[config.mk]
export PLATFORM = ihp-sg13g2
export DESIGN_NAME = alu_arbiter
export DESIGN_NICKNAME = d
export VERILOG_FILES = /design/src/rtl/alu_arbiter.sv
export SDC_FILE = /design/constraint.sdc
export NUM_CORES = 1
export LEC_CHECK = 0
export ABC_AREA = 1
export CAP_MARGIN = 0
export CORE_ASPECT_RATIO = 1.75
export CORE_MARGIN = 35
export CORE_UTILIZATION = 67
export CTS_CLUSTER_DIAMETER = 40
export CTS_CLUSTER_SIZE = 8
export DETAILED_ROUTE_END_ITERATION = 7
export DONT_BUFFER_PORTS = 1
export GPL_ROUTABILITY_DRIVEN = 0
export HOLD_SLACK_MARGIN = 0.06
export PLACE_DENSITY_LB_ADDON = 0.1
export SLEW_MARGIN = 20
export SYNTH_ARGS = -nofsm -noshare
export SYNTH_HDL_FRONTEND = slang
export SYNTH_SLANG_ARGS = --single-unit
[constraint.sdc]
create_clock -name clk -period 6.5 [get_ports clk]
set_clock_uncertainty 0.15 [all_clocks]
set_input_delay 1.3 -clock clk [delete_from_list [all_inputs] [get_ports clk]]
set_output_delay 1.3 -clock clk [all_outputs]
set_load 0.03 [all_outputs]
[src/rtl/alu_arbiter.sv]
// alu_arbiter: round-robin arbiter sharing one 8-bit ALU between two requesters.
// One request is accepted in IDLE. Mul/div then spend a programmable number of
// wait cycles. The registered result is held on a single tagged response
// channel until the consumer accepts it.
module alu_arbiter #(
   parameter int N       = 8,
   parameter int MUL_CYC = 2,
   parameter int DIV_CYC = 4
) (
   input  logic           clk,
   input  logic           rst_n,
   input  logic [1:0]     req_valid,
   output logic [1:0]     req_ready,
   input  logic [2:0]     req_op0,
   input  logic [2:0]     req_op1,
   input  logic [N-1:0]   req_a0,
   input  logic [N-1:0]   req_a1,
   input  logic [N-1:0]   req_b0,
   input  logic [N-1:0]   req_b1,
   output logic           resp_valid,
   input  logic           resp_ready,
   output logic           resp_id,
   output logic [2*N-1:0] resp_data,
   output logic           resp_err,
   output logic           busy
);

   localparam logic [2:0] OP_ADD = 3'b000;
   localparam logic [2:0] OP_AND = 3'b001;
   localparam logic [2:0] OP_SUB = 3'b010;
   localparam logic [2:0] OP_OR  = 3'b011;
   localparam logic [2:0] OP_XOR = 3'b100;
   localparam logic [2:0] OP_MUL = 3'b101;
   localparam logic [2:0] OP_DIV = 3'b110;

   typedef enum logic [1:0] {IDLE, WAIT, RESP} state_t;

   state_t         state_reg, state_next;
   logic [3:0]     cnt_reg, cnt_next;
   logic           last_grant_reg, last_grant_next;
   logic [2:0]     op_reg;
   logic [N-1:0]   a_reg, b_reg;
   logic           id_reg;
   logic           resp_id_reg;
   logic [2*N-1:0] resp_data_reg;
   logic           resp_err_reg;

   logic           grant;
   logic           accept;
   logic           capture;
   logic [3:0]     load_cnt;
   logic [2:0]     op_arr [2];
   logic [N-1:0]   a_arr  [2];
   logic [N-1:0]   b_arr  [2];
   logic [2:0]     sel_op;
   logic [N-1:0]   sel_a, sel_b;
   logic [2:0]     alu_op;
   logic [N-1:0]   alu_a, alu_b;
   logic           alu_id;
   logic [2*N-1:0] a_ext, b_ext;
   logic [2*N-1:0] alu_res;
   logic           alu_err;

   assign op_arr[0] = req_op0;
   assign op_arr[1] = req_op1;
   assign a_arr[0]  = req_a0;
   assign a_arr[1]  = req_a1;
   assign b_arr[0]  = req_b0;
   assign b_arr[1]  = req_b1;

   // Round-robin pick: a lone requester wins, a tie goes to the one not served last.
   always_comb begin
      if (req_valid == 2'b11) grant = ~last_grant_reg;
      else                    grant = req_valid[1];
   end

   assign sel_op = op_arr[grant];
   assign sel_a  = a_arr[grant];
   assign sel_b  = b_arr[grant];

   // Only the granted requester sees ready, and only while idle.
   for (genvar gi = 0; gi < 2; gi++) begin : g_ready
      assign req_ready[gi] = (state_reg == IDLE) && (grant == 1'(gi)) && req_valid[gi];
   end

   assign accept = |(req_valid & req_ready);

   // The ALU works on the live granted payload in IDLE (zero-wait ops finish at
   // the accept edge) and on the latched payload once the op has been accepted.
   assign alu_op = (state_reg == IDLE) ? sel_op : op_reg;
   assign alu_a  = (state_reg == IDLE) ? sel_a  : a_reg;
   assign alu_b  = (state_reg == IDLE) ? sel_b  : b_reg;
   assign alu_id = (state_reg == IDLE) ? grant  : id_reg;
   assign a_ext  = {{N{1'b0}}, alu_a};
   assign b_ext  = {{N{1'b0}}, alu_b};

   // Shared combinational ALU on zero-extended operands.
   always_comb begin
      alu_res = '0;
      alu_err = 1'b0;
      case (alu_op)
         OP_ADD:  alu_res = a_ext + b_ext;
         OP_AND:  alu_res = a_ext & b_ext;
         OP_SUB:  alu_res = a_ext - b_ext;
         OP_OR:   alu_res = a_ext | b_ext;
         OP_XOR:  alu_res = a_ext ^ b_ext;
         OP_MUL:  alu_res = a_ext * b_ext;
         OP_DIV: begin
            if (alu_b == '0) begin
               alu_res = '1;
               alu_err = 1'b1;
            end else begin
               alu_res = a_ext / b_ext;
            end
         end
         default: alu_res = (alu_a < alu_b) ? a_ext : b_ext;
      endcase
   end

   // Wait-cycle count for the op being accepted; divide-by-zero answers at once.
   always_comb begin
      load_cnt = '0;
      if (sel_op == OP_MUL)                       load_cnt = 4'(MUL_CYC);
      else if (sel_op == OP_DIV && sel_b != '0)   load_cnt = 4'(DIV_CYC);
   end

   // Next-state logic: accept in IDLE, count down in WAIT, hold result in RESP.
   always_comb begin
      state_next      = state_reg;
      cnt_next        = cnt_reg;
      last_grant_next = last_grant_reg;
      capture         = 1'b0;
      case (state_reg)
         IDLE: begin
            if (accept) begin
               last_grant_next = grant;
               cnt_next        = load_cnt;
               if (load_cnt == '0) begin
                  state_next = RESP;
                  capture    = 1'b1;
               end else begin
                  state_next = WAIT;
               end
            end
         end
         WAIT: begin
            cnt_next = cnt_reg - 4'd1;
            if (cnt_reg <= 4'd1) begin
               cnt_next   = '0;
               state_next = RESP;
               capture    = 1'b1;
            end
         end
         RESP: begin
            if (resp_ready) state_next = IDLE;
         end
         default: state_next = IDLE;
      endcase
   end

   // State, counter and round-robin pointer registers.
   always_ff @(posedge clk or negedge rst_n) begin
      if (!rst_n) begin
         state_reg      <= IDLE;
         cnt_reg        <= '0;
         last_grant_reg <= 1'b1;
      end else begin
         state_reg      <= state_next;
         cnt_reg        <= cnt_next;
         last_grant_reg <= last_grant_next;
      end
   end

   // Operand latch on accept and result capture on entry to RESP.
   always_ff @(posedge clk or negedge rst_n) begin
      if (!rst_n) begin
         op_reg        <= '0;
         a_reg         <= '0;
         b_reg         <= '0;
         id_reg        <= 1'b0;
         resp_id_reg   <= 1'b0;
         resp_data_reg <= '0;
         resp_err_reg  <= 1'b0;
      end else begin
         if (accept) begin
            op_reg <= sel_op;
            a_reg  <= sel_a;
            b_reg  <= sel_b;
            id_reg <= grant;
         end
         if (capture) begin
            resp_id_reg   <= alu_id;
            resp_data_reg <= alu_res;
            resp_err_reg  <= alu_err;
         end
      end
   end

   assign resp_valid = (state_reg == RESP);
   assign busy       = (state_reg != IDLE);
   assign resp_id    = resp_id_reg;
   assign resp_data  = resp_data_reg;
   assign resp_err   = resp_err_reg;

endmodule

==> results.md, run 1 <==
- Number of well taps: 0
- RSZ-0062 raised after global routing: true
- Clock latency on the worst-skew pair: ~0.18 ns
- Setup WS pre-CTS: -0.0207 ns
- Synth warnings: 1
- # DRC: 0
- Final Util: 72.7%
- Clock Sinks: 45
- Setup CP Type: input port to flip-flop
- CP max stage delay: roughly 0.20 ns
- Gr usage total: under 10%
- Largest register FFs: 16
- Initial Util: 68.4%
- Final Cycle Share: between 90% and 100%
- Routed Antenna Nets: 0
- Initial antenna violation count: 0
- Gr ovfl total: 0
- Arr. time, crit path: 6.21 ns
- Post-layout worst setup margin: slightly below 0.2 ns
- I/O Buffers: 0
- Routed wire length: 27.2 mm
- Mapped Nets: between 1000 and 1500
- TritonRoute pass-1 iters: 4
- Slew headroom: about four fifths
- Via Count: 7079
- Clock Path Buffers: 2
- Clk slew on worst S/H paths: about 0.030 ns
- CP endpoint kind: flip-flop
- Hold Path Class: flip-flop to flip-flop
- DR iter-0 viols: a little under 600
- Fraction of layout cells with a size suffix above 1: 9.29%
- Final Setup Violations: 0
- Max cap viols: 0
- Largest net degree at the start of global routing: 46
- Vias per cell: roughly 6.3
- Clk root buf: buf_8
- Tmin final: 6.30 ns
- Post-synth top area share: between 10% and 20%
- First-pass GRT wire length: 40.7 mm
- Cells after synthesis: 1040
- Die extent in y: about 240 um
- Dpl hpwl: 22.5 mm
- Syn Std Cell Area: between 0.01 and 0.015 mm^2
- Max-fanout violation count: 0
- Worst setup SP type: input port
- Post-synth cell types: 34
- Synth area leaders: dfrbpq_1 (19%), nand2_1 (11%), nor2_1 (9.0%), xnor2_1 (8.1%), xor2_1 (6.8%)
- Largest area contributor in the netlist: dfrbpq_1
- Status: finished clean
- Layout Area Growth over Synthesis: 6.14%
- Layout Nets: between 1000 and 1500
- Avg Synthesized Cell Area: 11.0 um^2
- Yosys reg bits: 45
- Cell Rows: 45
- Die Area: approximately 0.041 mm^2
- I/O pin cnt: 65
- Fill count: ~910
- CP Data Required Time: 6.41 ns
- Top achievable clock speed: ~160 MHz
- Detail-routed net length per standard cell: about 24 um
- Ant. Diodes: 0
- Final Hold Fails: 0
- Sequential share of the synthesized area: about a fifth
- CTS tree: done
- Pins Over Slew Limit: 0
- Core Area: around 0.017 mm^2
- Vias in the first global route: 6135
- Slowest stage cell, crit path: o21ai_1
- Slew @ Worst Pin: between 0.4 and 0.5 ns
- Htree depth: 3
- CP most frequent cell: nand2_2
- CP max FO: 8
- Inserted Clock Buffers: 9
- Width of the die: 169 um
## final cells by class
cell class	count	area [um^2]	share of cell area, %
Clock buffer	9	212	1.75
Clock inverter	3	16.3	0.134
Inverter	119	675	5.55
Multi-Input combinational cell	841	8220	67.6
Sequential cell	45	2200	18.1
Timing Repair Buffer	103	836	6.88
## layout by cell type, fill, tap and decap left out, types with 25 or more instances in the layout
cell type	instances
dfrbpq_1	45
nand3_1	42
nand2_2	49
nand2_1	161
a21oi_1	71
buf_1	94
xor2_1	54
inv_1	113
xnor2_1	64
nor2_1	139
nor2b_1	25
o21ai_1	79
## through the flow
| stage | cell area, um^2 | instances | hold WS [ns] | TNS [ns] |
|---|---|---|---|---|
| after global routing | 12200 | 1120 | 0.144 | -0.194 |
| after floorplan | 11500 | 1040 | 0.106 | 0 |
| after CTS | 11700 | 1085 | 0.126 | 0 |
| after detailed placement | 11500 | 1073 | 0.118 | -0.0207 |
| final | 12200 | 1120 | 0.129 | 0 |
| after global placement | 11500 | 1073 | 0.116 | 0 |
## routing by layer
metal / track usage, % / routed length [um]
Metal3: 11.1 / 9780
Metal4: 1.65 / 3720
Metal2: 23.7 / 13600
Metal5: 0 / 51
## final timing paths
check                             start  cells after the start  slack (ns)      endpoint
max in group asynchronous         rst_n                      0        5.08      b_reg[2]
min                          cnt_reg[3]                      1        0.13    cnt_reg[3]
min in group asynchronous         rst_n                      0        1.08      a_reg[2]
min reg2reg                  cnt_reg[3]                      1        0.13    cnt_reg[3]
max                        req_valid[0]                     63        0.20  resp_data[0]
max reg2reg                state_reg[0]                     61        0.91  resp_data[0]
## Yosys cell counts
cell type and instances:
nand4_1 10, xor2_1 54, nand3b_1 6, and2_1 13, and3_1 2, a22oi_1 23
a21o_1 14, a221oi_1 5, inv_2 6, buf_4 17, or2_2 3, nor2_1 142
nor2b_2 4, buf_8 5, or2_1 2, nand2b_1 23, buf_1 13, nand3_1 42
nor2b_1 26, nor3_2 2, nand2_2 37, nor2_2 3, nor4_1 4, inv_1 112
xnor2_1 64, dfrbpq_1 45, o21ai_1 79, nand2_1 173, a21oi_2 5, a21oi_1 75
mux2_1 12, nand2b_2 2, nor3_1 16, inv_4 1
## logic make-up after synthesis
family,after synthesis,synth area share [%]
mux,12,1.90
xor+xnor,118,15.0
buf+inv,154,9.80
simple gates,510,36.9
compound gates,201,17.2
flops,45,19.2
## critical path: cells and delay by family
family / cells / cell delay, ns
AND/OR/NAND/NOR: 47 / 3.12
AO/OA/AOI/OAI: 8 / 0.99
XOR/XNOR: 3 / 0.44
buffers and inverters: 5 / 0.40
## repair_timing
item | 4_1_cts | 5_1_grt
hold buffers | 0 | 0
setup endpoints to repair | 0 | 2
setup buffers | 0 | 35
resized for setup | 0 | 30
Power of run 1 is left out: the tool's default activity adds up to more than one toggle a clock period on the data nets, which glitch-free logic cannot reach.
==> inputs of run 2 (changes only) <==
--- a/config.mk
+++ b/config.mk
@@ -21,3 +21,4 @@
 export SYNTH_ARGS = -nofsm -noshare
 export SYNTH_HDL_FRONTEND = slang
 export SYNTH_SLANG_ARGS = --single-unit
+export TNS_END_PERCENT = 5
==> constraint.sdc (replaced) <==
create_clock -name clk -period 6.5 [get_ports clk]
set_clock_uncertainty 0.15 [all_clocks]
set_input_delay 1.3 -clock clk [delete_from_list [all_inputs] [get_ports clk]]
set_output_delay 1.3 -clock clk [all_outputs]
set_load 0.005 [all_outputs]
==> results.md, run 2 (synthesis results as in run 1) <==
- Final Util: 72.3% (-0.36 points)
- Clock Path Buffers: 2 (unchanged)
- Tmin final: 6.44 ns (+0.134 ns)
- I/O pin cnt: 65 (unchanged)
- Dpl hpwl: 22.7 mm (+1.1%)
- Hold Path Class: flip-flop to flip-flop
- Largest register FFs: 16 (unchanged)
- Bufs and invs on worst path: 2 (-3)
- CP most frequent cell: nand2_2
- RSZ-0062 raised after global routing: true
- Initial antenna violation count: 0 (unchanged)
- Slew @ Worst Pin: 0.513 ns (+0.0179 ns)
- Final Setup Violations: 0 (unchanged)
- Layout Nets: 1161 (-0.086%)
- Vias in the first global route: 5992 (-2.3%)
- Gr ovfl total: 0 (unchanged)
- Worst setup SP type: input port
- Routed wire length: 27.4 mm (+0.67%)
- Largest net degree at the start of global routing: 46 (unchanged)
- Clk slew on worst S/H paths: 0.03 ns (about the same)
- Delay-heaviest family, CP: simple AND/OR/NAND/NOR gates
- Number of well taps: 0 (unchanged)
- Status: finished clean
- Slowest stage cell, crit path: nor3_2
- Top achievable clock speed: 155 MHz (-2.1%)
- Initial Util: 68.4% (unchanged)
- DR iter-0 viols: 621 (+6.0%)
- Fill count: 935 (+3.2%)
- Fraction of layout cells with a size suffix above 1: 8.58% (-0.71 points)
- Ant. Diodes: 0 (unchanged)
- CP Data Required Time: 6.41 ns (about the same)
- TritonRoute pass-1 iters: 4 (unchanged)
- Layout Area Growth over Synthesis: 5.62%
- Gr usage total: 8.64% (-0.072 points)
- CP endpoint kind: flip-flop
- Most frequent cells in the layout: nand2_1 (161), nor2_1 (141), inv_1 (115)
- Cell Rows: 45 (unchanged)
- CP max FO: 8 (unchanged)
- Htree depth: 3 (unchanged)
- Reg2Reg Setup Slack: 0.81 ns (-0.10 ns)
- First-pass GRT wire length: 40.6 mm (-0.34%)
- Most common cell after layout, fill and taps aside: nand2_1
- # DRC: 0 (unchanged)
- Metal4 routed WL: 3.74 mm (+0.51%)
- Clock Sinks: 45 (unchanged)
- Core Area: 0.0167 mm^2 (unchanged)
- Final Cycle Share: 99.0% (+2.1 points)
- Slew headroom: 79.5% (-0.71 points)
- Clock latency on the worst-skew pair: 0.18 ns (about the same)
- Metal2 Routed Length: 13.9 mm (+1.7%)
- Clk root buf: buf_8
- Setup CP Type: input port to flip-flop
- Via Count: 6932 (-2.1%)
- Detail-routed net length per standard cell: 24.5 um (+0.76%)
- Max-fanout violation count: 0 (unchanged)
- # hold bufs at CTS: 0 (unchanged)
- Inserted Clock Buffers: 9 (unchanged)
- Routed Antenna Nets: 0 (unchanged)
- Vias per cell: 6.19 (-2.0%)
- Final Hold Fails: 0 (unchanged)
- I/O Buffers: 0 (unchanged)
- Die Area: 0.0410 mm^2 (unchanged)
- CTS tree: done
- Pins Over Slew Limit: 0 (unchanged)
- Die extent in y: 243 um (unchanged)
- Max cap viols: 0 (unchanged)
- CP max stage delay: 0.19 ns (about the same)
- Routed length on Metal3: 9.65 mm (-1.3%)
- Arr. time, crit path: 6.34 ns (+0.13 ns)
- Width of the die: 169 um (unchanged)
==> run 2: layout make-up <==
cell class,instances,area (um^2),area share [%]
Clock buffer,9,212,1.75
Clock inverter,3,16.3,0.135
Inverter,119,664,5.49
Multi-Input combinational cell,841,8210,67.9
Sequential cell,45,2200,18.2
Timing Repair Buffer,102,793,6.55
==> run 2: layer usage <==
layer	track usage [%]	share of wire (%)	vias to the layer above
Metal1	-	-	3530
Metal2	23.7	51	2962
Metal3	10.9	35	430
Metal4	1.69	14	10
Metal5	0	0.41	-
==> run 2: worst reg2reg max path: cells and delay by family, from the launching register on <==
family,cells,stage delay (ns)
AOI/OAI and AO/OA,8,1.15
DFF,1,0.19
buffers and inverters,3,0.40
and+or+nand+nor,48,3.37
xor gates and xnor gates,2,0.30
==> run 2: final timing paths <==
kind                                    from      endpoint  cells after the start
min in group asynchronous              rst_n      resp_err                      0
worst min register to register    cnt_reg[3]    cnt_reg[3]                      1
max in group asynchronous              rst_n      a_reg[7]                      0
worst max-delay path            req_valid[0]  resp_data[0]                     63
worst min-delay path              cnt_reg[3]    cnt_reg[3]                      1
worst max register to register  state_reg[0]  resp_data[0]                     61
==> run 2: what timing repair did <==
action,4_1_cts,5_1_grt
setup buffers,0,34
gates resized for setup,0,24
setup endpoints to repair,0,2
==> run 2: per-stage QoR <==
stage	hold slack (ns)	setup WS, ns	std cells	instance area, um^2	setup TNS, ns
after floorplan	0.106	0.613	1040	11500	0
after global placement	0.115	0.132	1073	11500	0
after detailed placement	0.130	-0.0412	1073	11500	-0.0412
after CTS	0.139	0.127	1085	11700	0
after global routing	0.147	-0.272	1119	12100	-0.272
final	0.139	0.0645	1119	12100	0
Power of run 2 is left out for the same reason.
==> inputs of run 3 (changes only) <==
==> constraint.sdc (replaced) <==
create_clock -name clk -period 6.25 [get_ports clk]
set_clock_uncertainty 0.15 [all_clocks]
set_input_delay 1.25 -clock clk [delete_from_list [all_inputs] [get_ports clk]]
set_output_delay 1.25 -clock clk [all_outputs]
set_load 0.005 [all_outputs]
==> results.md, run 3 (synthesis results as in run 1) <==
- Number of well taps: 0 (unchanged)
- First-pass GRT wire length: 41.2 mm (+1.4%)
- DR iter-0 viols: 513 (-17%)
- Sum Neg Setup Slack: 0 ns (unchanged)
- Area of the multi-input gates: 0.00820 mm^2 (-0.18%)
- Die Area: 0.0410 mm^2 (unchanged)
- Setup CP Type: input port to flip-flop
- CP max FO: 8 (unchanged)
- Most common cell after layout, fill and taps aside: nand2_1
- Max cap viols: 0 (unchanged)
- Inserted Clock Buffers: 9 (unchanged)
- Reg2reg start: state_reg[1]
- Gr usage total: 8.76% (+0.12 points)
- CP max stage delay: 0.24 ns (+0.05 ns)
- Layout Area Growth over Synthesis: 6.02%
- Initial Util: 68.4% (unchanged)
- Htree depth: 3 (unchanged)
- FF-to-FF End: resp_data[0]
- Slowest stage cell, crit path: xnor2_1
- Core Area: 0.0167 mm^2 (unchanged)
- Clk root buf: buf_8
- TritonRoute pass-1 iters: 5 (+1)
- CP most frequent cell: nand2_2
- Slew headroom: 83.2% (+3.7 points)
- I/O Buffers: 0 (unchanged)
- Clock latency on the worst-skew pair: 0.18 ns (about the same)
- Via Count: 7056 (+1.8%)
- Largest register FFs: 16 (unchanged)
- Clk slew on worst S/H paths: 0.03 ns (about the same)
- Final Cycle Share: a little over nine tenths
- I/O pin cnt: 65 (unchanged)
- Max-fanout violation count: 0 (unchanged)
- Worst r2r path cells: 57 (-6.6%)
- CP startpoint: req_valid[0]
- RSZ-0062 raised after global routing: true
- Largest net degree at the start of global routing: 46 (unchanged)
- Arr. time, crit path: 6.09 ns (-0.25 ns)
- DP Area: 0.0116 mm^2 (+0.88%)
- Worst setup SP type: input port
- Top achievable clock speed: between 150 and 200 MHz
- Most frequent cells in the layout: nand2_1 (166), nor2_1 (140), inv_1 (115)
- Status: finished clean
- Cell Rows: 45 (unchanged)
- Routed length on Metal3: 9.86 mm (+2.1%)
- Reg2Reg Setup Slack: 0.64 ns (-0.17 ns)
- Dpl hpwl: 22.7 mm (-0.15%)
- CTS tree: done
- Ant. Diodes: 0 (unchanged)
- Layout Nets: 1171 (+0.86%)
- Final Hold Fails: 0 (unchanged)
- Routed wire length: 27.5 mm (+0.53%)
- Pins Over Slew Limit: 0 (unchanged)
- Width of the die: 169 um (unchanged)
- Tmin final: between 6 and 7 ns
- Metal2 Routed Length: 13.6 mm (-1.6%)
- Die extent in y: 243 um (unchanged)
- CP endpoint: resp_data[0]
- CP endpoint kind: flip-flop
- Clock Path Buffers: 2 (unchanged)
- Clock Sinks: 45 (unchanged)
- Final Setup Violations: 0 (unchanged)
- Fill count: 918 (-1.8%)
- Hold Path Class: flip-flop to flip-flop
- # DRC: 0 (unchanged)
- Hold path start: cnt_reg[3]
- Cell area after layout: 0.0121 mm^2 (+0.38%)
- Vias per cell: 6.25 (+0.89%)
- Slew @ Worst Pin: 0.421 ns (-0.0929 ns)
- Metal4 routed WL: 3.98 mm (+6.4%)
- Reg area: 0.00220 mm^2 (unchanged)
- Fraction of layout cells with a size suffix above 1: 8.24% (-0.34 points)
- Initial antenna violation count: 0 (unchanged)
- Detail-routed net length per standard cell: 24.4 um (-0.36%)
- Vias in the first global route: 6225 (+3.9%)
- Routed Antenna Nets: 0 (unchanged)
- CP Data Required Time: 6.16 ns (-0.25 ns)
- Gr ovfl total: 0 (unchanged)
- # hold bufs at CTS: 0 (unchanged)
## run 3: changes by cell type in the layout (fill, tap and decap cells not counted), sizes merged
cell | previous run | this run
buf | 111 | 121
## run 3: area by class of cell
cell class	instances	area share (%)
multi-input combinational	841	67.5
clock inverter	3	0.134
clock buffer	9	1.75
inverter	119	5.47
sequential	45	18.2
timing repair buffer	112	7.02
## run 3: worst max-delay path, delay by kind of cell
kind,cells,cell delay (ns)
AOI/OAI and AO/OA,11,1.14
xor gates and xnor gates,2,0.37
and+or+nand+nor,39,2.82
buffers and inverters,6,0.46
## run 3: through the flow
stage                     hold slack (ns)  worst slack, ns  instances  util [%]
after floorplan                     0.106            0.413       1040         -
after global placement              0.116           0.0731       1086      69.3
after detailed placement            0.122          -0.0921       1086      69.3
after CTS                           0.130           0.0882       1098      70.7
after global routing                0.140           -0.358       1129      72.6
final                               0.128           0.0681       1129      72.6
## run 3: how the worst min path moves through the flow
stage	endpoint	cells after the start
6_report	cnt_reg[3]	1
5_1_grt	cnt_reg[3]	1
4_1_cts	cnt_reg[3]	1
3_5_place_dp	cnt_reg[3]	1
3_3_place_gp	cnt_reg[3]	1
2_1_floorplan	cnt_reg[3]	1
## run 3: what timing repair did
item	4_1_cts	5_1_grt
gates resized for setup	0	19
setup buffers	0	31
setup endpoints to repair	0	2
## run 3: routing by layer
| metal | share of wire (%) | global-route usage, % | vias to the layer above |
|---|---|---|---|
| Metal4 | 14 | 1.62 | 4 |
| Metal1 | - | - | 3549 |
| Metal5 | 0.13 | 0 | - |
| Metal2 | 50 | 23.9 | 3054 |
| Metal3 | 36 | 11.2 | 449 |
Power of run 3 is left out for the same reason.
